[config.mk]
export PLATFORM = ihp-sg13g2
export DESIGN_NAME = wb_stage
export DESIGN_NICKNAME = d
export VERILOG_FILES = /design/src/rtl/wb_stage.sv
export SDC_FILE = /design/constraint.sdc
export NUM_CORES = 1
export LEC_CHECK = 0
export ABC_AREA = 1
export BUFFER_PORTS_ARGS = -buffer_cell sg13g2_buf_2
export CAP_MARGIN = 40
export CORE_ASPECT_RATIO = 1.5
export CORE_MARGIN = 18
export CORE_UTILIZATION = 43
export DETAILED_ROUTE_END_ITERATION = 7
export GPL_TIMING_DRIVEN = 0
export PLACE_DENSITY = 0.86
export SLEW_MARGIN = 20
export SYNTH_ARGS = -nofsm -noshare
export SYNTH_HDL_FRONTEND = slang
export SYNTH_SLANG_ARGS = --single-unit
[constraint.sdc]
create_clock -name clk_i -period 1 [get_ports clk_i]
set_input_delay 0.1 -clock clk_i [delete_from_list [all_inputs] [get_ports clk_i]]
set_output_delay 0.1 -clock clk_i [all_outputs]
set_load 0.005 [all_outputs]
[src/rtl/wb_stage.sv]
// wb_stage: writeback stage of the five-stage core.
// Accepts retiring instructions from the memory stage, waits for the load
// response where needed, formats load data and drives the GPR and CSR write
// ports of the register file. The GPR write port also serves as the WB-to-EX
// forwarding source.
// Optional feature: define WB_INSTRET_EN to build the 64-bit retired-instruction
// counter; otherwise instret_o is tied to zero.
module wb_stage #(
   parameter int REG_BUS_WIDTH  = 5,
   parameter int DATA_BUS_WIDTH = 32,
   parameter int CSR_BUS_WIDTH  = 12
) (
   input  logic                      clk_i,
   input  logic                      rst_n_i,
   input  logic                      mem_vld_i,
   output logic                      mem_rdy_o,
   input  logic [REG_BUS_WIDTH-1:0]  mem_rd_addr_i,
   input  logic                      mem_rd_we_i,
   input  logic [DATA_BUS_WIDTH-1:0] mem_alu_result_i,
   input  logic                      mem_is_load_i,
   input  logic [2:0]                mem_ld_type_i,
   input  logic [1:0]                mem_byte_off_i,
   input  logic                      mem_csr_we_i,
   input  logic [CSR_BUS_WIDTH-1:0]  mem_csr_addr_i,
   input  logic [DATA_BUS_WIDTH-1:0] mem_csr_wdata_i,
   input  logic                      dmem_rvld_i,
   input  logic [DATA_BUS_WIDTH-1:0] dmem_rdata_i,
   output logic [REG_BUS_WIDTH-1:0]  reg_waddr_o,
   output logic                      reg_waddr_vld_o,
   output logic [DATA_BUS_WIDTH-1:0] reg_wdata_o,
   output logic [CSR_BUS_WIDTH-1:0]  csr_waddr_o,
   output logic                      csr_waddr_vld_o,
   output logic [DATA_BUS_WIDTH-1:0] csr_wdata_o,
   output logic [63:0]               instret_o
);

   typedef enum logic [1:0] {
      S_EMPTY  = 2'd0,
      S_WAIT   = 2'd1,
      S_COMMIT = 2'd2
   } state_t;

   state_t                    state_q, state_d;
   logic [REG_BUS_WIDTH-1:0]  rd_addr_q;
   logic                      rd_we_q;
   logic [DATA_BUS_WIDTH-1:0] wdata_q;
   logic [2:0]                ld_type_q;
   logic [1:0]                byte_off_q;
   logic                      csr_we_q;
   logic [CSR_BUS_WIDTH-1:0]  csr_addr_q;
   logic [DATA_BUS_WIDTH-1:0] csr_wdata_q;

   logic                      accept;
   logic [7:0]                ld_byte;
   logic [15:0]               ld_half;
   logic [DATA_BUS_WIDTH-1:0] ld_data;

   // Ready depends on state alone so there is no combinational loop back to the memory stage
   assign mem_rdy_o = (state_q != S_WAIT);
   assign accept    = mem_vld_i & mem_rdy_o;

   // State register; reset drops any pending load
   always_ff @(posedge clk_i or negedge rst_n_i) begin
      if (!rst_n_i) begin
         state_q <= S_EMPTY;
      end else begin
         state_q <= state_d;
      end
   end

   // Next-state: accept from EMPTY/COMMIT, loads park in WAIT until the response pulse
   always_comb begin
      state_d = state_q;
      case (state_q)
         S_EMPTY, S_COMMIT: begin
            if (accept) begin
               state_d = mem_is_load_i ? S_WAIT : S_COMMIT;
            end else begin
               state_d = S_EMPTY;
            end
         end
         S_WAIT: begin
            if (dmem_rvld_i) begin
               state_d = S_COMMIT;
            end
         end
         default: state_d = S_EMPTY;
      endcase
   end

   // Load formatting from the latched funct3 and byte offset of the raw aligned word
   always_comb begin
      ld_byte = 8'h00;
      ld_half = 16'h0000;
      ld_data = dmem_rdata_i;
      case (byte_off_q)
         2'd0:    ld_byte = dmem_rdata_i[7:0];
         2'd1:    ld_byte = dmem_rdata_i[15:8];
         2'd2:    ld_byte = dmem_rdata_i[23:16];
         default: ld_byte = dmem_rdata_i[31:24];
      endcase
      ld_half = byte_off_q[1] ? dmem_rdata_i[31:16] : dmem_rdata_i[15:0];
      case (ld_type_q)
         3'b000:  ld_data = {{(DATA_BUS_WIDTH-8){ld_byte[7]}}, ld_byte};
         3'b100:  ld_data = {{(DATA_BUS_WIDTH-8){1'b0}}, ld_byte};
         3'b001:  ld_data = {{(DATA_BUS_WIDTH-16){ld_half[15]}}, ld_half};
         3'b101:  ld_data = {{(DATA_BUS_WIDTH-16){1'b0}}, ld_half};
         default: ld_data = dmem_rdata_i;
      endcase
   end

   // Entry latch: fields captured on accept, GPR data replaced by the formatted load response
   always_ff @(posedge clk_i or negedge rst_n_i) begin
      if (!rst_n_i) begin
         rd_addr_q   <= '0;
         rd_we_q     <= 1'b0;
         wdata_q     <= '0;
         ld_type_q   <= 3'b000;
         byte_off_q  <= 2'b00;
         csr_we_q    <= 1'b0;
         csr_addr_q  <= '0;
         csr_wdata_q <= '0;
      end else if (accept) begin
         rd_addr_q   <= mem_rd_addr_i;
         rd_we_q     <= mem_rd_we_i;
         wdata_q     <= mem_alu_result_i;
         ld_type_q   <= mem_ld_type_i;
         byte_off_q  <= mem_byte_off_i;
         csr_we_q    <= mem_csr_we_i;
         csr_addr_q  <= mem_csr_addr_i;
         csr_wdata_q <= mem_csr_wdata_i;
      end else if ((state_q == S_WAIT) && dmem_rvld_i) begin
         wdata_q     <= ld_data;
      end
   end

   assign reg_waddr_o     = rd_addr_q;
   assign reg_wdata_o     = wdata_q;
   assign reg_waddr_vld_o = (state_q == S_COMMIT) && rd_we_q && (rd_addr_q != '0);
   assign csr_waddr_o     = csr_addr_q;
   assign csr_wdata_o     = csr_wdata_q;
   assign csr_waddr_vld_o = (state_q == S_COMMIT) && csr_we_q;

`ifdef WB_INSTRET_EN
   logic [63:0] instret_q;

   // Retired-instruction counter: one per commit cycle, wrapping naturally at 2^64
   always_ff @(posedge clk_i or negedge rst_n_i) begin
      if (!rst_n_i) begin
         instret_q <= 64'd0;
      end else if (state_q == S_COMMIT) begin
         instret_q <= instret_q + 64'd1;
      end
   end

   assign instret_o = instret_q;
`else
   assign instret_o = 64'd0;
`endif

endmodule

==> results of run 1 <==
## cell type report
class | count | area [um^2] | share of cell area (%)
Buffer | 90 | 1230 | 8.07
Sequential cell | 90 | 4420 | 29.0
Inverter | 24 | 160 | 1.05
Clock inverter | 6 | 32.7 | 0.214
Clock buffer | 26 | 815 | 5.34
Multi-Input combinational cell | 327 | 3660 | 24.0
Tie cell | 64 | 464 | 3.05
Timing Repair Buffer | 355 | 4470 | 29.3
## cell families after synthesis
group	after synthesis
simple gates	202
flops	90
mux	51
compound gates	74
other cells	1
buf+inv	118
## final timing paths
check / from / to / slack, ps / depth (start not counted)
worst max-delay path: byte_off_q[1] / reg_wdata_o[21] / -120 / 11
worst min-delay path: mem_csr_wdata_i[31] / csr_wdata_o[31] / 20 / 2
worst max register to register: byte_off_q[1] / reg_wdata_o[21] / -120 / 11
worst min register to register: reg_wdata_o[7] / reg_wdata_o[7] / 290 / 2
max in group asynchronous: rst_n_i / csr_waddr_o[5] / 120 / 5
min in group asynchronous: rst_n_i / byte_off_q[1] / 410 / 3
## critical path: stages, from the launching register on
cell      delay (ps)
dfrbpq_2         210
inv_4             50
nand2_2           40
nand2_2           70
nand2_2           60
nand2_2           60
nand2_2           90
buf_8            100
buf_16            70
nand3_1          140
nand2_2           60
nand2_2           40
## registers in the layout, summed over array words and instances, names as in the netlist
signal / count
byte_off_q: 2
csr_waddr_o: 12
csr_wdata_o: 32
csr_we_q: 1
ld_type_q: 3
rd_we_q: 1
reg_waddr_o: 5
reg_wdata_o: 32
state_q: 2
## power groups by stage
stage | combinational [W] | clock (W) | sequential, W
final | 0.00328 | 0.00374 | 0.00597
after global routing | 0.00350 | 0.00392 | 0.00602
after CTS | 0.00306 | 0.00375 | 0.00595
after detailed placement | 0.00226 | 0 | 0.00597
after global placement | 0.00215 | 0 | 0.00595
after floorplan | 0.00114 | 0 | 0.00595
## stage by stage
step | instances | total power (W) | setup WS, ps | hold slack (ps) | cell area (um^2)
6_report | 982 | 0.0130 | -118 | 23.4 | 15300
3_5_place_dp | 850 | 0.00822 | -606 | 254 | 11400
3_3_place_gp | 807 | 0.00810 | -475 | 250 | 11100
2_1_floorplan | 599 | 0.00709 | 8.47 | 181 | 9250
4_1_cts | 967 | 0.0128 | -82.7 | 2.59 | 14900
5_1_grt | 982 | 0.0134 | -184 | 3.45 | 15300
## timing repair
item | in CTS | in global routing
hold buffers | 58 | 1
pin swaps | 30 | 45
endpoints found under the hold margin | 56 | 1
endpoints found under the setup margin | 87 | 98
resized for setup | 172 | 48
setup buffers | 30 | 22
## layer usage
layer / global-route usage [%] / part of all wire, %
Metal2: 31.8 / 52
Metal3: 18.0 / 42
Metal5: 0 / 0.013
Metal4: 0.682 / 6.4
## synthesized netlist by cell type, types with 3 or more instances
cell	number	area (um^2)
dfrbpq_1	90	4410
nand2b_1	18	163
nand2b_2	3	43.5
nand3_1	27	245
a21o_1	14	178
mux2_1	51	925
nor3_1	8	72.6
nand2_1	86	624
nand2_2	40	435
buf_1	68	494
a21oi_1	40	363
buf_4	7	102
o21ai_1	18	163
nor2_1	16	116
buf_2	16	145
inv_1	22	120
==> out/metrics.csv, run 1 <==
stage,metric,value,unit
outcome,status,"complete, but fails checks",
outcome,violations,"fanout limit, setup timing",
die,initial_core_util,43.5,%
sta,rsz0062_at_grt,true,
cells_and_area,fin_util,75.5,%
die,die_h,211,um
global_route,grt_start_max_net_pins,17,
worst_setup_path,cp-end-kind,flop,
worst_setup_path,critical_path_class,reg -> reg,
sta,timing.final.crit_share,112,%
sta,slew_headroom,90.3,%
die,ioPinCount,273,
power,powerDensity,852,nW/um^2
sta,fmax,894,MHz
die,row_count,46,
die,num_tap_cells,0,
sta,worstMarginPinSlew,242,ps
global_route,overflow,0,
clocking,cts_buffer_depth,2,
route,drtIter0Drc,384,
power,pwr-share-seq,46.0,%
logic_synthesis,synthSimpleGateAreaFrac,19.9,%
global_route,antenna_found_initial,0,
worst_setup_path,cp.arrival,1300,ps
clocking,cts-root-buf,buf_8,
min_path,min_path_type,in -> reg,
logic_synthesis,synth_mux_area_share,10.5,%
sta,final.setup_skew,7.80,ps
power,intPower,0.0101,W
route,metal4_length,1.93,mm
logic_synthesis,syn_area,8790,um^2
logic_synthesis,synth.avg_cell_area,16.4,um^2
clocking,cts.sinks,90,
clocking,htreeDepth,4,
sta,hold_violations,0,
sta,period_minus_slack,1120,ps
logic_synthesis,ys.flop_type,dfrbpq_1,
power,combPwrFrac,25.3,%
global_route,grt_first_pass_wirelength,42.6,mm
clocking,cts_tree,built,
cells_and_area,area_growth,73.5,%
route,routed_wl,30.1,mm
route,viasPerCell,5.32,
sta,timing.final.ws_setup,-118,ps
route,wl_metal2,15.6,mm
power,switching_share,22.4,%
logic_synthesis,synth-seq-area-share,50.2,%
place,port_buffers,208,
cells_and_area,layout-drive-gt1-share,41.0,%
logic_synthesis,ys_seq_elements,90,
sta,drv_fanout,1,
clocking,clk_pin_slew,30,ps
route,metal3WireLength,12.5,mm
place,hpwl,20.9,mm
logic_synthesis,synthCells,536,
route,route.detailed.wl_per_inst,30.6,um
power,power.switching,0.00290,W
sta,setup_tns,-2600,ps
sta,setup_viol,41,
global_route,grt_pass1_vias,5371,
worst_setup_path,worstPathMaxFanout,8,
route,ant_nets,0,
logic_synthesis,synth_compound_area_share,8.30,%
power,ir_drop,19100,uV
cells_and_area,fin_nets,1094,
route,vias,5221,
route,drc,0,
logic_synthesis,synth_cell_types,26,
die,dieArea,32200,um^2
cells_and_area,diodes,0,
route,drt-pass1-iter-count,5,
global_route,gr-usage-all-layers,12.2,%
die,core,20200,um^2
cells_and_area,fillers,776,
power,p_leak,496,nW
clocking,clkLatencyLatePin,300,ps
clocking,cts_buffers,17,
place,gp_congestion,0.608,
logic_synthesis,yosysWarnings,1,
logic_synthesis,synth_comb_area_leader,simple AND/OR/NAND/NOR gates,
sta,final_max_slew_viol_count,0,
power,p_clk_share,28.8,%
cells_and_area,final_cell_mix,"buf_2, buf_1, dfrbpq_1",
die,die_x,153,um
job,drv_cap,0,
worst_setup_path,required,1180,ps
logic_synthesis,synth_xor_area_share,0,%
cells_and_area,final_common_cell,buf_2,
worst_setup_path,crit_path_start_kind,flop,
Power figures use the tool's default switching activity.
==> run 2: changes to the inputs <==
--- a/config.mk
+++ b/config.mk
@@ -6,7 +6,7 @@
 export NUM_CORES = 1
 export LEC_CHECK = 0
 export ABC_AREA = 1
-export BUFFER_PORTS_ARGS = -buffer_cell sg13g2_buf_2
+export BUFFER_PORTS_ARGS = -buffer_cell sg13g2_buf_4
 export CAP_MARGIN = 40
 export CORE_ASPECT_RATIO = 1.5
 export CORE_MARGIN = 18
==> out/metrics.csv, run 2 (synthesized netlist as in run 1, its figures left out) <==
stage,metric,value,unit
worst_setup_path,slowest_delay,210,ps
die,ioPinCount,273,
global_route,overflow,0,
outcome,violations,"fanout limit, setup timing",
die,num_tap_cells,0,
sta,final.setup_skew,5.82,ps
die,core,20200,um^2
worst_setup_path,cp_cell_sequence,"buf_1, buf_1, nand2_2, a21oi_2, nand2_1, nand2_1, o21ai_1, nand2_1",
route,drtIter0Drc,417,
power,powerDensity,822,nW/um^2
clocking,cts_tree,built,
worst_setup_path,worst_path_dominant_cell_family,simple AND/OR/NAND/NOR gates,
worst_setup_path,critical_path_class,reg -> reg,
worst_setup_path,cp.arrival,1300,ps
worst_setup_path,crit_slowest_cell,dfrbpq_2,
cells_and_area,final_common_cell,buf_4,
route,viasPerCell,5.43,
die,die_x,153,um
cells_and_area,regArea,4420,um^2
global_route,gr-usage-all-layers,12.3,%
cells_and_area,multi_input_area,3660,um^2
global_route,antenna_found_initial,0,
sta,timing.final.ws_setup,-121,ps
sta,period_minus_slack,1120,ps
clocking,cts_buffers,17,
sta,setup_viol,80,
global_route,grt_first_pass_wirelength,42.8,mm
clocking,htreeDepth,4,
power,ir_drop,13000,uV
min_path,min_path_type,in -> reg,
route,ant_nets,0,
route,routed_wl,31.6,mm
worst_setup_path,crit_top_cell,nand2_1,
die,die_h,211,um
global_route,grt_start_max_net_pins,17,
worst_setup_path,crit_path_start_kind,flop,
place,hpwl,21.5,mm
power,p_leak,455,nW
sta,timing.final.crit_share,112,%
cells_and_area,diodes,0,
sta,fmax,892,MHz
route,drc,0,
clocking,cts.sinks,90,
cells_and_area,layout-drive-gt1-share,40.4,%
job,drv_cap,0,
cells_and_area,final_cell_mix,"buf_4, buf_1, dfrbpq_1",
sta,slew_headroom,88.3,%
sta,worstMarginPinSlew,294,ps
place,gp_congestion,0.600,
place,port_buffers,208,
sta,drv_fanout,1,
global_route,grt_pass1_vias,5260,
cells_and_area,area_growth,86.0,%
worst_setup_path,required,1180,ps
outcome,status,"complete, but fails checks",
route,route.detailed.wl_per_inst,32.2,um
worst_setup_path,rrSetupSlack,-120,ps
route,drt-pass1-iter-count,5,
worst_setup_path,cp_num_buf_inv,2,
clocking,cts_buffer_depth,2,
die,initial_core_util,43.5,%
sta,setup_tns,-5220,ps
place,place_ws,-655,ps
sta,hold_violations,0,
clocking,cts-root-buf,buf_8,
die,dieArea,32200,um^2
route,vias,5329,
worst_setup_path,cp-end-kind,flop,
clocking,clk_pin_slew,30,ps
sta,rsz0062_at_grt,true,
cells_and_area,fin_nets,1094,
sta,final_max_slew_viol_count,0,
clocking,clkLatencyLatePin,300,ps
worst_setup_path,worstPathMaxFanout,7,
cells_and_area,fillers,703,
die,row_count,46,
[run 2: changes by cell type in the layout (fill, tap and decap cells not counted), moves of 4 or more]
cell	delta
buf_4	+205
a21oi_2	-5
a21oi_1	+5
nand2_1	-4
buf_2	-206
nand2_2	+4
[run 2: metal layers]
layer	GRT usage (%)	routed length [um]	vias to the layer above	part of all wire, %
Metal5	0	2	-	0.0063
Metal4	0.526	2090	4	6.6
Metal3	17.8	12700	249	40
Metal2	32.7	16800	2484	53
Metal1	-	-	2592	-
[run 2: layout make-up]
| type | count | share of cell area, % |
|---|---|---|
| timing repair buffer | 355 | 34.3 |
| sequential | 90 | 27.0 |
| multi-input combinational | 327 | 22.4 |
| buffer | 90 | 7.44 |
| clock buffer | 26 | 4.98 |
| tie | 64 | 2.84 |
| inverter | 24 | 0.877 |
| clock inverter | 6 | 0.200 |
[run 2: repair_timing]
action                     4_1_cts  5_1_grt
setup buffers                   27       25
pin swaps                       29       44
hold buffers                    55        5
setup endpoints to repair       87       93
hold endpoints to repair        53        5
gates resized for setup        143       68
[run 2: power by group]
group          internal [W]  switching (W)
Sequential          0.00571       0.000303
Combinational       0.00223        0.00145
Clock               0.00251        0.00123
Total                0.0105        0.00298
[run 2: path summary, 6_finish.rpt]
check                                     from  cells after the start         endpoint
max                              byte_off_q[1]                      8   reg_wdata_o[2]
max reg2reg                      byte_off_q[1]                      8   reg_wdata_o[2]
max in group asynchronous              rst_n_i                      5   csr_waddr_o[5]
min                        mem_csr_wdata_i[28]                      2  csr_wdata_o[28]
min reg2reg                    reg_wdata_o[16]                      2  reg_wdata_o[16]
min in group asynchronous              rst_n_i                      3  csr_wdata_o[17]
[run 2: metrics by stage]
stage	std cells	area, um^2	utilization (%)	power, W	hold slack [ps]
CTS	960	15600	77.1	0.0130	0.815
finish	982	16300	80.9	0.0134	23.0
global route	982	16300	80.9	0.0139	-6.14
detailed placement	849	12600	62.2	0.00864	270
global placement	807	12300	60.7	0.00851	259
floorplan	599	9250	-	0.00709	181
==> run 3: changes to the inputs <==
--- a/config.mk
+++ b/config.mk
@@ -5,7 +5,7 @@
 export SDC_FILE = /design/constraint.sdc
 export NUM_CORES = 1
 export LEC_CHECK = 0
-export ABC_AREA = 1
+export ABC_AREA = 0
 export BUFFER_PORTS_ARGS = -buffer_cell sg13g2_buf_4
 export CAP_MARGIN = 40
 export CORE_ASPECT_RATIO = 1.5
==> out/metrics.csv, run 3 <==
stage,metric,value,unit
outcome,status,"complete, but fails checks",
outcome,violations,"hold timing, fanout limit, setup timing",
worst_setup_path,cp.arrival,1410,ps
clocking,cts_tree,built,
global_route,overflow,0,
place,placed_cell_area,12500,um^2
global_route,grt_start_max_net_pins,17,
logic_synthesis,syn_area,8710,um^2
route,drtIter0Drc,497,
global_route,grt_first_pass_wirelength,46.0,mm
clocking,cts_buffers,17,
job,drv_cap,0,
clocking,clk_pin_slew,30,ps
logic_synthesis,yosysTopAreaCellShare,50.7,%
logic_synthesis,synth_top_cell_by_area,dfrbpq_1,
worst_setup_path,crit_cells,8,
power,power.switching,0.00284,W
power,p_total,0.0131,W
power,p_clk_share,27.0,%
worst_setup_path,worstRegToRegCells,8,
logic_synthesis,synth_common_cells,"dfrbpq_1, buf_1, mux2_1, nand2_1, o21ai_1",
sta,fmax,803,MHz
route,route.detailed.wl_per_inst,35.8,um
place,port_buffers,206,
sta,timing.final.ws_setup,-245,ps
logic_synthesis,yosysWarnings,1,
worst_setup_path,startpoint,state_q[0],
worst_setup_path,critical_path_class,reg -> reg,
sta,setup_viol,92,
place,gp_congestion,0.603,
die,dieArea,32000,um^2
sta,worstMarginPinSlew,261,ps
route,vias,5589,
worst_setup_path,rr_startpoint,state_q[0],
die,die_x,152,um
worst_setup_path,worst_path_dominant_cell_family,buffers and inverters,
power,switching_share,21.7,%
cells_and_area,final_area,15900,um^2
logic_synthesis,yosys-top-cells-area,"dfrbpq_1, mux2_1, buf_1, a221oi_1, o21ai_1",
sta,hold_violations,1,
worst_setup_path,crit_end,reg_wdata_o[31],
sta,final_max_slew_viol_count,0,
worst_setup_path,crit_path_start_kind,flop,
cells_and_area,area_growth,82.8,%
worst_setup_path,rrSetupSlack,-250,ps
sta,final.setup_skew,3.86,ps
worst_setup_path,worstReg2RegEnd,reg_wdata_o[31],
cells_and_area,final_cells,920,
worst_setup_path,cp_num_buf_inv,4,
global_route,gr-usage-all-layers,13.2,%
clocking,cts-root-buf,buf_8,
cells_and_area,final_cell_mix,"buf_4, buf_1, dfrbpq_1",
route,drc,0,
die,num_tap_cells,0,
cells_and_area,fin_nets,1041,
power,intPower,0.0103,W
worst_setup_path,cp_cell_sequence,"nor2b_2, buf_8, buf_16, mux2_1, buf_8, buf_16, a221oi_1, o21ai_1",
cells_and_area,layout-drive-gt1-share,36.0,%
worst_setup_path,slowest_delay,190,ps
logic_synthesis,ys_seq_elements,90,
min_path,min_path_type,in -> reg,
cells_and_area,final_common_cell,buf_4,
worst_setup_path,required,1160,ps
power,pwr-share-seq,45.4,%
route,routed_wl,32.9,mm
cells_and_area,multi_input_area,3400,um^2
clocking,clkLatencyLatePin,300,ps
die,die_h,210,um
worst_setup_path,crit_slowest_cell,dfrbpq_2,
cells_and_area,diodes,0,
clocking,cts_buffer_depth,2,
global_route,grt_pass1_vias,5606,
logic_synthesis,synth.avg_cell_area,18.1,um^2
sta,timing.final.crit_share,125,%
clocking,cts.sinks,90,
sta,fin_hold_ws,-0.894,ps
sta,rsz0062_at_grt,true,
cells_and_area,regArea,4410,um^2
power,combPwrFrac,27.6,%
worst_setup_path,cp-end-kind,flop,
power,powerDensity,825,nW/um^2
place,hpwl,23.5,mm
die,row_count,45,
logic_synthesis,synth-seq-area-share,50.7,%
power,ir_drop,11900,uV
die,ioPinCount,273,
cells_and_area,fillers,622,
die,initial_core_util,44.2,%
route,drt-pass1-iter-count,5,
sta,slew_headroom,89.6,%
sta,period_minus_slack,1250,ps
route,viasPerCell,6.08,
clocking,htreeDepth,4,
route,ant_nets,0,
power,p_leak,451,nW
die,core,19700,um^2
logic_synthesis,synth_most_common_cell,dfrbpq_1,
logic_synthesis,synth_cell_types,30,
place,dpl.cell_count,797,
logic_synthesis,synthCells,482,
logic_synthesis,ys.flop_type,dfrbpq_1,
worst_setup_path,worstPathMaxFanout,4,
sta,drv_fanout,1,
global_route,antenna_found_initial,0,
## run 3: changes by cell type in the layout (fill, tap and decap cells not counted), sizes merged, moves of 7 or more
cell | before | now
nand2 | 126 | 35
and3 | 1 | 16
inv | 30 | 23
a221oi | 0 | 31
nor2 | 16 | 4
o21ai | 18 | 32
nor2b | 2 | 17
a21oi | 41 | 17
nand3b | 0 | 9
nand3 | 27 | 2
nand2b | 21 | 1
a22oi | 1 | 23
## run 3: layout make-up
class	count	share of cell area [%]
repair buffers	355	35.2
flip-flops and latches	90	27.7
multi-input cells	274	21.4
plain buffers	97	7.18
clock buffers	17	4.71
tie cells	64	2.92
inverters	17	0.604
clock inverters	6	0.205
## run 3: layer usage
| metal | routed length, um | global-route usage, % | up-vias |
|---|---|---|---|
| Metal4 | 3650 | 2.64 | 19 |
| Metal2 | 15200 | 32.6 | 2606 |
| Metal5 | 69 | 0 | - |
| Metal1 | - | - | 2561 |
| Metal3 | 14000 | 19.3 | 403 |
## run 3: power by group through the flow
| stage | clock network [W] | logic (W) | registers (W) |
|---|---|---|---|
| 2_1_floorplan | 0 | 0.00113 | 0.00590 |
| 4_1_cts | 0.00358 | 0.00325 | 0.00593 |
| 3_5_place_dp | 0 | 0.00264 | 0.00596 |
| 5_1_grt | 0.00372 | 0.00381 | 0.00600 |
| 6_report | 0.00355 | 0.00362 | 0.00595 |
| 3_3_place_gp | 0 | 0.00248 | 0.00593 |
## run 3: worst reg2reg max path: cells and delay by family (launching register included)
kind,cells,stage delay (ps)
flip-flops,1,190
AND/OR/NAND/NOR,1,170
buffers and inverters,4,350
multiplexers,1,170
AO/OA/AOI/OAI,2,250
## run 3: worst min path at each step
| stage | to | start | cells after the start | slack [ps] |
|---|---|---|---|---|
| after floorplan | byte_off_q[0] | rst_n_i | 0 | 200 |
| after global placement | reg_waddr_o[2] | mem_rd_addr_i[2] | 3 | 260 |
| after detailed placement | reg_waddr_o[2] | mem_rd_addr_i[2] | 3 | 270 |
| after CTS | reg_wdata_o[4] | mem_alu_result_i[4] | 3 | 0.007 |
| after global routing | reg_wdata_o[16] | mem_alu_result_i[16] | 3 | -20 |
| final | reg_wdata_o[16] | mem_alu_result_i[16] | 3 | -0.9 |
## run 3: per-stage QoR
| step | util [%] | TNS, ps | hold slack, ps | worst slack (ps) |
|---|---|---|---|---|
| global route | 80.9 | -13980 | -21.2 | -293 |
| detailed placement | 63.5 | -28620 | 271 | -612 |
| floorplan | - | 0 | 196 | 1.36 |
| CTS | 77.6 | -3960 | 0.00674 | -155 |
| global placement | 61.8 | -6720 | 261 | -136 |
| finish | 80.9 | -11140 | -0.894 | -245 |
## run 3: cell families (layout without fill, tap and decap cells)
group                  after synthesis  in the layout  share of synthesized area, %
DFF                                 90             90                          50.7
muxes                               56             56                          11.7
AOI/OAI and AO/OA                  122            122                          15.9
buffers and inverters              117            492                          10.9
and+or+nand+nor                     96             96                          10.7
other                                1             64                        0.0834
## run 3: repair_timing
action | in CTS | in global routing
setup buffers | 29 | 18
setup endpoints to repair | 88 | 86
hold endpoints to repair | 53 | 4
resized for setup | 118 | 47
pin swaps | 27 | 19
hold buffers | 54 | 4
